File: config.mk
export PLATFORM = ihp-sg13g2
export DESIGN_NAME = sseg_scan_display
export DESIGN_NICKNAME = d
export VERILOG_FILES = /design/src/rtl/sseg_scan_display.sv
export SDC_FILE = /design/constraint.sdc
export NUM_CORES = 1
export LEC_CHECK = 0
export BUFFER_PORTS_ARGS = -buffer_cell sg13g2_buf_1
export CORE_AREA = 24 24 242 245
export CTS_CLUSTER_DIAMETER = 120
export DETAILED_ROUTE_END_ITERATION = 10
export DIE_AREA = 0 0 266 269
export PLACE_DENSITY_LB_ADDON = 0.15
export SYNTH_ARGS = -nofsm -noshare
export SYNTH_HDL_FRONTEND = slang
export SYNTH_SLANG_ARGS = --single-unit
File: constraint.sdc
create_clock -name clk -period 4.3 [get_ports clk]
set_clock_uncertainty 0.2 [all_clocks]
set_input_delay 0.645 -clock clk [delete_from_list [all_inputs] [get_ports clk]]
set_output_delay 0.645 -clock clk [all_outputs]
set_load 0.02 [all_outputs]
File: src/rtl/sseg_scan_display.sv
// Time-multiplexed seven-segment driver for DIGITS common-anode digits.
// Double-buffered digit/dp/blank/blink registers commit only at the frame boundary.
module sseg_scan_display #(
    parameter int unsigned DIGITS       = 8,
    parameter int unsigned SCAN_DIV     = 100000,
    parameter int unsigned SIM          = 0,
    parameter int unsigned SIM_DIV      = 4,
    parameter int unsigned BLINK_FRAMES = 250
) (
    input  logic                  clk,
    input  logic                  rst_n,
    input  logic                  load,
    input  logic [4*DIGITS-1:0]   data,
    input  logic [DIGITS-1:0]     dp,
    input  logic [DIGITS-1:0]     blank,
    input  logic [DIGITS-1:0]     blink,
    output logic                  pending,
    output logic                  frame_tick,
    output logic [7:0]            SSEG_CA,
    output logic [DIGITS-1:0]     SSEG_AN
);

    localparam int unsigned DIV = (SIM != 0) ? SIM_DIV : SCAN_DIV;
    localparam int unsigned CW  = (DIV > 1) ? $clog2(DIV) : 1;
    localparam int unsigned IW  = (DIGITS > 1) ? $clog2(DIGITS) : 1;
    localparam int unsigned BW  = (BLINK_FRAMES > 1) ? $clog2(BLINK_FRAMES) : 1;

    typedef enum logic {
        PH_SCAN,
        PH_GUARD
    } phase_t;

    phase_t              phase_q, phase_d;
    logic [CW-1:0]       presc_q;
    logic                scan_tick;
    logic                light;
    logic [IW-1:0]       idx_q;
    logic [BW-1:0]       bcnt_q;
    logic                blink_phase_q;

    logic [4*DIGITS-1:0] stg_data, disp_data;
    logic [DIGITS-1:0]   stg_dp, stg_blank, stg_blink;
    logic [DIGITS-1:0]   disp_dp, disp_blank, disp_blink;

    logic [3:0]          nib;
    logic                cur_dp, cur_blank, cur_blink;
    logic [DIGITS-1:0]   an_lit;
    logic [7:0]          ca_lit;

    function automatic logic [6:0] hex_to_seg(input logic [3:0] v);
        case (v)
            4'h0: hex_to_seg = 7'b1000000;
            4'h1: hex_to_seg = 7'b1111001;
            4'h2: hex_to_seg = 7'b0100100;
            4'h3: hex_to_seg = 7'b0110000;
            4'h4: hex_to_seg = 7'b0011001;
            4'h5: hex_to_seg = 7'b0010010;
            4'h6: hex_to_seg = 7'b0000010;
            4'h7: hex_to_seg = 7'b1111000;
            4'h8: hex_to_seg = 7'b0000000;
            4'h9: hex_to_seg = 7'b0010000;
            4'hA: hex_to_seg = 7'b0001000;
            4'hB: hex_to_seg = 7'b0000011;
            4'hC: hex_to_seg = 7'b1000110;
            4'hD: hex_to_seg = 7'b0100001;
            4'hE: hex_to_seg = 7'b0000110;
            default: hex_to_seg = 7'b0001110;
        endcase
    endfunction

    assign scan_tick = (presc_q == CW'(DIV - 1));

    always_ff @(posedge clk or negedge rst_n) begin
        if (!rst_n) begin
            presc_q <= '0;
        end else if (scan_tick) begin
            presc_q <= '0;
        end else begin
            presc_q <= presc_q + 1'b1;
        end
    end

    always_ff @(posedge clk or negedge rst_n) begin
        if (!rst_n) begin
            phase_q <= PH_SCAN;
        end else begin
            phase_q <= phase_d;
        end
    end

    // One dead-time cycle follows every scan_tick before the next anode is driven.
    always_comb begin
        phase_d = phase_q;
        light   = 1'b0;
        case (phase_q)
            PH_SCAN:  if (scan_tick) phase_d = PH_GUARD;
            PH_GUARD: begin
                light   = 1'b1;
                phase_d = PH_SCAN;
            end
            default:  phase_d = PH_SCAN;
        endcase
    end

    always_comb begin
        nib       = '0;
        cur_dp    = 1'b0;
        cur_blank = 1'b0;
        cur_blink = 1'b0;
        an_lit    = '1;
        for (int unsigned k = 0; k < DIGITS; k++) begin
            if (idx_q == IW'(k)) begin
                nib       = disp_data[4*k +: 4];
                cur_dp    = disp_dp[k];
                cur_blank = disp_blank[k];
                cur_blink = disp_blink[k];
                an_lit[k] = 1'b0;
            end
        end
        ca_lit = (cur_blank || (cur_blink && blink_phase_q)) ? 8'hFF : {~cur_dp, hex_to_seg(nib)};
    end

    always_ff @(posedge clk or negedge rst_n) begin
        if (!rst_n) begin
            SSEG_AN    <= '1;
            SSEG_CA    <= 8'hFF;
            idx_q      <= '0;
            frame_tick <= 1'b0;
        end else begin
            frame_tick <= 1'b0;
            if (scan_tick) begin
                SSEG_AN <= '1;
                SSEG_CA <= 8'hFF;
            end else if (light) begin
                SSEG_AN <= an_lit;
                SSEG_CA <= ca_lit;
                if (idx_q == IW'(DIGITS - 1)) begin
                    idx_q      <= '0;
                    frame_tick <= 1'b1;
                end else begin
                    idx_q <= idx_q + 1'b1;
                end
            end
        end
    end

    // A load landing in the commit cycle bypasses staging straight into the display set.
    always_ff @(posedge clk or negedge rst_n) begin
        if (!rst_n) begin
            pending    <= 1'b0;
            stg_data   <= '0;
            stg_dp     <= '0;
            stg_blank  <= '0;
            stg_blink  <= '0;
            disp_data  <= '0;
            disp_dp    <= '0;
            disp_blank <= '0;
            disp_blink <= '0;
        end else if (frame_tick) begin
            pending <= 1'b0;
            if (load) begin
                disp_data  <= data;
                disp_dp    <= dp;
                disp_blank <= blank;
                disp_blink <= blink;
            end else if (pending) begin
                disp_data  <= stg_data;
                disp_dp    <= stg_dp;
                disp_blank <= stg_blank;
                disp_blink <= stg_blink;
            end
        end else if (load) begin
            pending   <= 1'b1;
            stg_data  <= data;
            stg_dp    <= dp;
            stg_blank <= blank;
            stg_blink <= blink;
        end
    end

    always_ff @(posedge clk or negedge rst_n) begin
        if (!rst_n) begin
            bcnt_q        <= '0;
            blink_phase_q <= 1'b0;
        end else if (frame_tick) begin
            if (bcnt_q == BW'(BLINK_FRAMES - 1)) begin
                bcnt_q        <= '0;
                blink_phase_q <= ~blink_phase_q;
            end else begin
                bcnt_q <= bcnt_q + 1'b1;
            end
        end
    end

endmodule
==> results of run 1 <==
[critical path: stages (launching register included)]
cell and delay, ns:
dfrbpq_1 0.19, buf_1 0.17, buf_1 0.19, and3_1 0.12, a21o_1 0.12, a221oi_1 0.42
buf_1 0.24, buf_1 0.14, nand3_1 0.08, a221oi_1 0.15, a221oi_1 0.06
[area by class of cell]
type | count | area share [%]
Inverter | 27 | 0.912
Sequential cell | 160 | 48.1
Multi-Input combinational cell | 521 | 34.4
Clock buffer | 49 | 9.22
Timing Repair Buffer | 165 | 7.35
[cell usage after synthesis]
library cell,number
a21o_1,8
a21oi_1,70
a21oi_2,1
a221oi_1,8
a22oi_1,12
and2_1,15
and3_1,4
and4_1,6
and4_2,1
buf_1,44
buf_2,8
buf_4,4
buf_8,1
dfrbpq_1,160
inv_1,26
inv_2,1
mux2_1,68
mux4_1,4
nand2_1,80
nand2b_1,5
nand3_1,17
nand3b_1,4
nand4_1,11
nor2_1,34
nor2_2,2
nor2b_1,67
nor3_1,6
nor3_2,2
nor4_1,4
o21ai_1,64
or3_1,1
or4_1,1
xnor2_1,20
xor2_1,6
[metal layers]
layer   GRT usage [%]  vias to the layer above
Metal3           9.36                       29
Metal5              0                        -
Metal4              0                        2
Metal1              -                     3077
Metal2           11.5                     2606
[cell families after synthesis]
kind of cell	count (synthesis)	share of synthesized area (%)
AO/OA/AOI/OAI	163	11.2
XOR/XNOR	26	2.68
buffers and inverters	84	4.42
flip-flops	160	55.7
multiplexers	72	9.85
AND/OR/NAND/NOR	260	16.2
[state kept, by name (all words and copies together), names as in the netlist]
name	cells
stg_blank	8
bcnt_q	8
frame_tick	1
blink_phase_q	1
stg_blink	8
disp_data	32
stg_dp	8
disp_blank	8
idx_q	3
SSEG_AN	8
presc_q	17
pending	1
SSEG_CA	8
phase_q	1
stg_data	32
disp_dp	8
disp_blink	8
[metrics by stage]
stage | hold WS (ns) | setup WS, ns | std cells | util, % | total power, µW
after floorplan | 0.0549 | 2.51 | 765 | - | 2160
after global placement | 0.0663 | 1.82 | 873 | 31.5 | 2230
after detailed placement | 0.0666 | 1.73 | 873 | 31.5 | 2230
after CTS | 0.0736 | 2.08 | 922 | 34.7 | 3840
after global routing | 0.0842 | 1.85 | 922 | 34.7 | 3920
final | 0.0707 | 2.10 | 922 | 34.7 | 3810
[power by group through the flow]
stage	Sequential [µW]	Combinational [µW]	Clock (µW)
final	2070	144	1600
after floorplan	2080	84.0	0
after detailed placement	2080	147	0
after global placement	2080	148	0
after CTS	2070	148	1620
after global routing	2070	161	1690
[path summary, 6_finish.rpt]
check	startpoint	endpoint	slack (ns)	cells after the start
max in group asynchronous	rst_n	SSEG_AN[3]	2.61	5
worst min register to register	bcnt_q[0]	bcnt_q[0]	0.07	1
min in group asynchronous	rst_n	disp_data[7]	0.41	1
worst min-delay path	bcnt_q[0]	bcnt_q[0]	0.07	1
worst max-delay path	idx_q[2]	SSEG_CA[1]	2.10	10
worst max register to register	idx_q[2]	SSEG_CA[1]	2.10	10
==> results.md, run 1 <==
* Synth top area share at between 50 and 60%
* Synth Instances at around 770
* Failing checks: fanout limit
* Worst-path clk slew at about 0.03 ns
* Worst-path maximum fanout at 8
* Clock sink count at between 150 and 200
* Commonest non-fill, non-tap cells in the layout: buf_1 (164), dfrbpq_1 (160), nand2_1 (80), a21oi_1 (70), mux2_1 (68)
* Hold Buf Count CTS at 0
* Pins over their fanout limit at 1
* Syn nets at roughly 820
* WP data arrival at about 2.2 ns
* Multi-input gate area at 5620 µm²
* Reg power frac at 54.3%
* Port Buffers at 76
* VDD IR max at approximately 5500 µV
* Worst Tran Pin Value at roughly 0.47 ns
* Root buf cell: buf_8
* Top cells by area, synth: dfrbpq_1 (56%), mux2_1 (8.8%), a21oi_1 (4.5%)
* Synthesized flop and latch total at 160
* Seq/Total Area, Yosys at between 50% and 60%
* Cell leakage power at 2.00 µW
* DIE WIDTH at about 270 µm
* Fin area at between 15,000 and 20,000 µm²
* N_diodes at 0
* H-tree depth at 5
* DR iter-0 viols at 163
* Initial antenna violation count at 0
* Largest net degree at the start of global routing at 17
* WS Path Type: reg -> reg
* RSZ-0062 raised after global routing: false
* Post-DP HPWL at about 22,000 µm
* Outcome: finished with violations
* Layout area overhead at 15.8%
* Cell area power density at 234 nW/µm²
* Max Freq at around 0.45 GHz
* Initial Util at between 20% and 30%
* First-pass GRT wire length at 42,200 µm
* Post-DP Area at 14,800 µm²
* Highest routed layer: Metal5
* # Taps at 0
* Startpoint types: register
* Max_cap viols at 0
* Global route total overflow at 0
* Via count at 5,714
* Gr usage total at ~5.2%
* Layout Nets at around 980
* Worst-Skew Late Latency at approximately 0.37 ns
* Mapped Area at ~14,000 µm²
* Required time worst endpoint at about 4.3 ns
* WL/cell at 29.8 µm
* Leading area contributor after synthesis: dfrbpq_1
* Combinational Power Share at ~3.8%
* CP endpoint kind: register
* Net Sw Power at between 500 and 600 µW
* Cell variety after synth at 34
* Cell row count at 57
* FF/Latch Area at approximately 8000 µm²
* Slew Limit Fails at 0
* CTS tree: built
* Die Span Y at roughly 270 µm
* Initial DRT Pass Iterations at 4
* DR WL Metal3 at roughly 14,000 µm
* DRT antenna net count at 0
* Full die area at between 70,000 and 80,000 µm²
* CORE AREA at about 47,000 µm²
* Final TNS setup at 0 ns
* DRC viols at 0
* Final WL at between 20,000 and 30,000 µm
* Int Pwr at about 3200 µW
* WL Metal2 at 13,700 µm
* Number of post-CTS setup repair buffers at 0
* Clock Path Buffers at 3
* I/O pin total at between 70 and 80
* Cts repair resizes at 0
* Synth warn at 1
* Via density at 6.20
* Final Hold Fails at 0
* Slew margin rel. at between 80% and 90%
* Fin crit share at 51.2%
* Avg Cell Area, Syn at roughly 18 µm²
* Fraction of layout cells with a size suffix above 1 at between 6 and 7%
* Vias in the first global route at roughly 6,000
* Placer Congestion at between 0.4 and 0.5
* Num CTS Buffers at between 40 and 50
* Setup violators final at 0
* Period minus WS final at 2.20 ns
* Clock power share at a little over two fifths
* Leading cell type in the layout, fill and taps excluded: buf_1
* Hold Crit Class: reg -> reg
* Fillers at between 3,000 and 4,000
* Switching part of the total at approximately 15%
* Routed wl Metal4 at about 130 µm
Power figures use the tool's default switching activity.
==> inputs of run 2 (changes only) <==
- clock period: 4.3 -> 1.8 ns (I/O delays scaled with it)
==> results.md, run 2 (synthesis results as in run 1) <==
* WP data arrival at 1.72 ns (-0.52 ns)
* Setup WS pre-CTS at 0.0910 ns (-1.64 ns)
* DRC viols at 0 (unchanged)
* RSZ-0062 raised after global routing: false
* Die Span Y at 269 µm (unchanged)
* Cell leakage power at 1.95 µW (-2.8%)
* Initial Util at 30.0% (unchanged)
* FF/Latch Area at 7840 µm² (unchanged)
* Global route total overflow at 0 (unchanged)
* Full die area at 71,600 µm² (unchanged)
* CORE AREA at 47,000 µm² (unchanged)
* Min Hold Slack at 0.0299 ns (-0.0409 ns)
* Final WL at 28,100 µm (+2.3%)
* N_diodes at 0 (unchanged)
* Final Hold Fails at 0 (unchanged)
* Failing checks: fanout limit
* Worst-Skew Late Latency at 0.37 ns (about the same)
* Routed wl Metal4 at 176 µm (+39%)
* Vias in the first global route at 6,577 (+6.8%)
* Multi-input gate area at 5620 µm² (unchanged)
* Worst-path maximum fanout at 8 (unchanged)
* Final TNS setup at 0 ns (unchanged)
* Slew margin rel. at 85.9% (+4.6 points)
* WL/cell at 27.8 µm (-6.9%)
* VDD IR max at 24,000 µV (+340%)
* # Taps at 0 (unchanged)
* CP endpoint kind: register
* Cell row count at 57 (unchanged)
* Placer Congestion at 0.479 (+1.4%)
* DIE WIDTH at 266 µm (unchanged)
* Setup violators final at 0 (unchanged)
* Max Freq at 0.601 GHz (+32%)
* I/O pin total at 77 (unchanged)
* Pins over their fanout limit at 1 (unchanged)
* First-pass GRT wire length at 43,900 µm (+4.1%)
* Max_cap viols at 0 (unchanged)
* Required time worst endpoint at 1.85 ns (-2.49 ns)
* Root buf cell: buf_8
* Register-to-register setup slack at 0.14 ns (-1.96 ns)
* Via density at 5.89 (-5.0%)
* Worst-path clk slew at 0.03 ns (about the same)
* DR WL Metal3 at 13,400 µm (-2.1%)
* Commonest non-fill, non-tap cells in the layout: buf_1 (168), dfrbpq_1 (160), nand2_1 (80), a21oi_1 (70), mux2_1 (68)
* Pwr Total at 9190 µW (+140%)
* Hold Crit Class: in -> reg
* Worst Tran Pin Value at 0.353 ns (-0.114 ns)
* Via count at 5,963 (+4.4%)
* DR iter-0 viols at 159 (-2.5%)
* CTS tree: built
* Startpoint types: register
* Largest net degree at the start of global routing at 17 (unchanged)
* Clock sink count at 160 (unchanged)
* WL Metal2 at 14,500 µm (+6.5%)
* Clock Path Buffers at 3 (unchanged)
* H-tree depth at 5 (unchanged)
* Layout area overhead at 25.2%
* Leading cell type in the layout, fill and taps excluded: buf_1
* Initial antenna violation count at 0 (unchanged)
* Largest regs: disp_data: 32 flops, stg_data: 32 flops, presc_q: 17 flops
* Gr usage total at 5.34% (+0.17 points)
* Layout Nets at 1,074 (+9.3%)
* Number of post-CTS setup repair buffers at 0 (unchanged)
* Slew Limit Fails at 0 (unchanged)
* Outcome: finished with violations
* Cell area power density at 521 nW/µm² (+120%)
* Fin crit share at 92.5% (+41 points)
* Post-DP HPWL at 22,000 µm (+2.2%)
* Period minus WS final at 1.66 ns (-0.537 ns)
* Final setup margin at 0.135 ns (-1.96 ns)
* DRT antenna net count at 0 (unchanged)
* Num CTS Buffers at 49 (unchanged)
* Port Buffers at 76 (unchanged)
* Fillers at 2,934 (-2.7%)
* Initial DRT Pass Iterations at 4 (unchanged)
* Fraction of layout cells with a size suffix above 1 at 8.69% (+2.5 points)
* Final Core Density at 37.6% (+2.8 points)
* WS Path Type: reg -> reg
[run 2: cell types whose count changed in the layout (fill, tap and decap cells not counted), sizes merged]
cell and change:
buf +35, dlygate4sd3 +56
[run 2: layout make-up]
class | instances | area share [%]
Timing Repair Buffer | 256 | 14.3
Clock buffer | 49 | 8.53
Multi-Input combinational cell | 521 | 31.9
Inverter | 27 | 0.844
Sequential cell | 160 | 44.5
[run 2: power by group]
part	internal (µW)	total, µW	switching (µW)
sequential	4910	4940	33.5
combinational	251	430	179
clock	2630	3820	1180
[run 2: metrics by stage]
step                      std cells  area, µm²
after global placement          908      15200
after CTS                      1013      17600
after floorplan                 765      14100
after detailed placement        908      15200
after global routing           1013      17600
final                          1013      17600
[run 2: per-layer routing]
layer	GRT usage, %	share of wire, %
Metal2	12.1	52
Metal3	9.47	48
Metal4	0	0.63
Metal5	0	0
[run 2: path summary, 6_finish.rpt]
kind | from | end | cells past startpoint
setup / recovery | idx_q[2] | SSEG_CA[2] | 8
hold / removal | load | disp_blink[2] | 3
setup reg to reg | idx_q[2] | SSEG_CA[2] | 8
hold reg to reg | bcnt_q[0] | bcnt_q[0] | 1
max in group asynchronous | rst_n | stg_blink[3] | 3
min in group asynchronous | rst_n | stg_data[8] | 2
[run 2: worst max-delay path, stage by stage (launching register included)]
cell      delay [ns]
dfrbpq_1        0.25
buf_8           0.12
buf_1           0.13
nor2b_1         0.06
mux4_1          0.20
or3_1           0.23
a221oi_1        0.18
nor4_1          0.07
a21o_1          0.11
[run 2: timing repair]
item	in CTS	in global routing
endpoints found under the hold margin	111	0
resized for setup	0	5
hold buffers	56	0
setup endpoints to repair	0	3
==> inputs of run 3 (changes only) <==
- CORE_AREA: 24 24 242 245 -> 24 24 193 196
- DIE_AREA: 0 0 266 269 -> 0 0 217 220
==> results.md, run 3 (synthesis results as in run 1) <==
* VDD IR max at 11,200 µV (-53%)
* Pins over their fanout limit at 1 (unchanged)
* Startpoint types: register
* CP endpoint kind: register
* Fillers at 1,371 (-53%)
* I/O pin total at 77 (unchanged)
* WS Path Type: reg -> reg
* Layout Nets at 1,075 (+0.093%)
* DR WL Metal3 at 11,800 µm (-12%)
* Clock Path Buffers at 3 (unchanged)
* Clock sink count at 160 (unchanged)
* Placer Congestion at 0.509 (+6.3%)
* Final Core Density at 62.9% (+25 points)
* Commonest non-fill, non-tap cells in the layout: buf_1 (175), dfrbpq_1 (160), nand2_1 (80), a21oi_1 (70), mux2_1 (68)
* CTS tree: built
* First-pass GRT wire length at 42,600 µm (-3.0%)
* Initial DRT Pass Iterations at 4 (unchanged)
* Leading cell type in the layout, fill and taps excluded: buf_1
* CP cell instances: buf_4 -> mux2_1 -> mux4_1 -> nor3_1 -> buf_2 -> buf_1 -> nor2_1 -> a22oi_1 -> and3_1
* WL/cell at 26.5 µm (-4.7%)
* Worst-path clk slew at 0.03 ns (about the same)
* Failing checks: fanout limit
* Largest net degree at the start of global routing at 17 (unchanged)
* Routed wl Metal4 at 504 µm (+190%)
* Cell area power density at 519 nW/µm² (-0.32%)
* Fin crit share at 97.5% (+5.0 points)
* Post-DP HPWL at 20,000 µm (-9.2%)
* Fraction of layout cells with a size suffix above 1 at 8.38% (-0.30 points)
* # Taps at 0 (unchanged)
* Critical path origin: idx_q[2]
* Slowest-stage cell, CP: dfrbpq_1
* Die Span Y at 220 µm (-18%)
* Worst Tran Pin Value at 0.300 ns (-0.0536 ns)
* Full die area at 47,700 µm² (-33%)
* Required time worst endpoint at 1.84 ns (about the same)
* WL Metal2 at 14,500 µm (about the same)
* Max Freq at 0.570 GHz (-5.1%)
* Worst-path maximum fanout at 8 (unchanged)
* Worst path max stage delay at 0.23 ns (-0.02 ns)
* DR iter-0 viols at 245 (+54%)
* Num CTS Buffers at 49 (unchanged)
* Global route total overflow at 0 (unchanged)
* Slew margin rel. at 88.0% (+2.1 points)
* Root buf cell: buf_8
* FF/Latch Area at 7840 µm² (unchanged)
* Cell row count at 44 (-23%)
* Via count at 6,245 (+4.7%)
* Via density at 6.16 (+4.6%)
* Vias in the first global route at 6,546 (-0.47%)
* DRC viols at 0 (unchanged)
* Layout area overhead at 25.5%
* Final WL at 26,800 µm (-4.6%)
* Initial antenna violation count at 0 (unchanged)
* Multi-input gate area at 5620 µm² (about the same)
* Worst-Skew Late Latency at 0.37 ns (about the same)
* Cell leakage power at 0.784 µW (-60%)
* Period minus WS final at 1.76 ns (+0.0903 ns)
* Largest regs: disp_data: 32 flops, stg_data: 32 flops, presc_q: 17 flops
* Final Hold Fails at 0 (unchanged)
* Initial Util at 50.1% (+20 points)
* Max_cap viols at 0 (unchanged)
* DRT antenna net count at 0 (unchanged)
* Slew Limit Fails at 0 (unchanged)
* Hold Crit Class: reg -> reg
* Worst r2r src: idx_q[2]
* H-tree depth at 5 (unchanged)
* DIE WIDTH at 217 µm (-18%)
* Hold_sp: bcnt_q[0]
* N_diodes at 0 (unchanged)
* Outcome: finished with violations
* Gr usage total at 7.58% (+2.2 points)
* Setup violators final at 0 (unchanged)
* Setup WS pre-CTS at 0.0398 ns (-0.0512 ns)
* CORE AREA at 28,100 µm² (-40%)
* WP data arrival at 1.80 ns (+0.08 ns)
* Final setup margin at 0.0449 ns (-0.0903 ns)
* Port Buffers at 76 (unchanged)
run 3: cell types whose count changed in the layout (fill, tap and decap cells not counted), sizes merged:
cell / before / now
buf: 249 / 250
run 3: per-stage QoR:
step	instances	area [µm²]	power [µW]	hold WS, ns	setup TNS, ns
after global placement	901	15200	5330	0.0677	0
after detailed placement	901	15200	5340	0.0668	0
final	1014	17700	9180	0.0758	0
after global routing	1014	17700	9430	0.0955	-0.0155
after floorplan	765	14100	5170	0.0549	0
after CTS	1006	17600	9240	0.0782	0
run 3: power by group:
part           internal, µW  switching [µW]  total [µW]
logic                   257             180         437
registers              4910            36.8        4940
clock network          2630            1170        3800
total                  7800            1380        9180
run 3: area by class of cell:
| class | instances | area share (%) |
|---|---|---|
| clock buffer | 49 | 8.51 |
| inverter | 27 | 0.852 |
| multi-input combinational | 521 | 31.8 |
| sequential | 160 | 44.4 |
| timing repair buffer | 257 | 14.5 |
run 3: worst max-delay path, delay by kind of cell (launching register included):
kind	cells	cell delay, ns
AOI/OAI and AO/OA	1	0.07
buffers and inverters	3	0.40
DFF	1	0.23
muxes	2	0.38
and+or+nand+nor	3	0.33
run 3: what timing repair did:
| item | CTS | global route |
|---|---|---|
| endpoints found under the hold margin | 110 | 0 |
| setup endpoints to repair | 0 | 7 |
| gates resized for setup | 0 | 4 |
| hold buffers | 56 | 0 |
| setup buffers | 0 | 8 |
run 3: per-layer routing:
layer   up-vias  part of all wire [%]  GRT usage [%]
Metal1     3265                     -              -
Metal2     2897                    54           19.3
Metal3       83                    44           11.9
Metal4        0                   1.9              0
Metal5        -                     0              0
run 3: worst paths after layout:
path,to,slack (ns),cells past startpoint
max,SSEG_CA[3],0.04,9
max reg2reg,SSEG_CA[3],0.04,9
max in group asynchronous,stg_dp[7],0.81,3
min in group asynchronous,SSEG_CA[7],0.23,2
min,bcnt_q[0],0.08,1
min reg2reg,bcnt_q[0],0.08,1
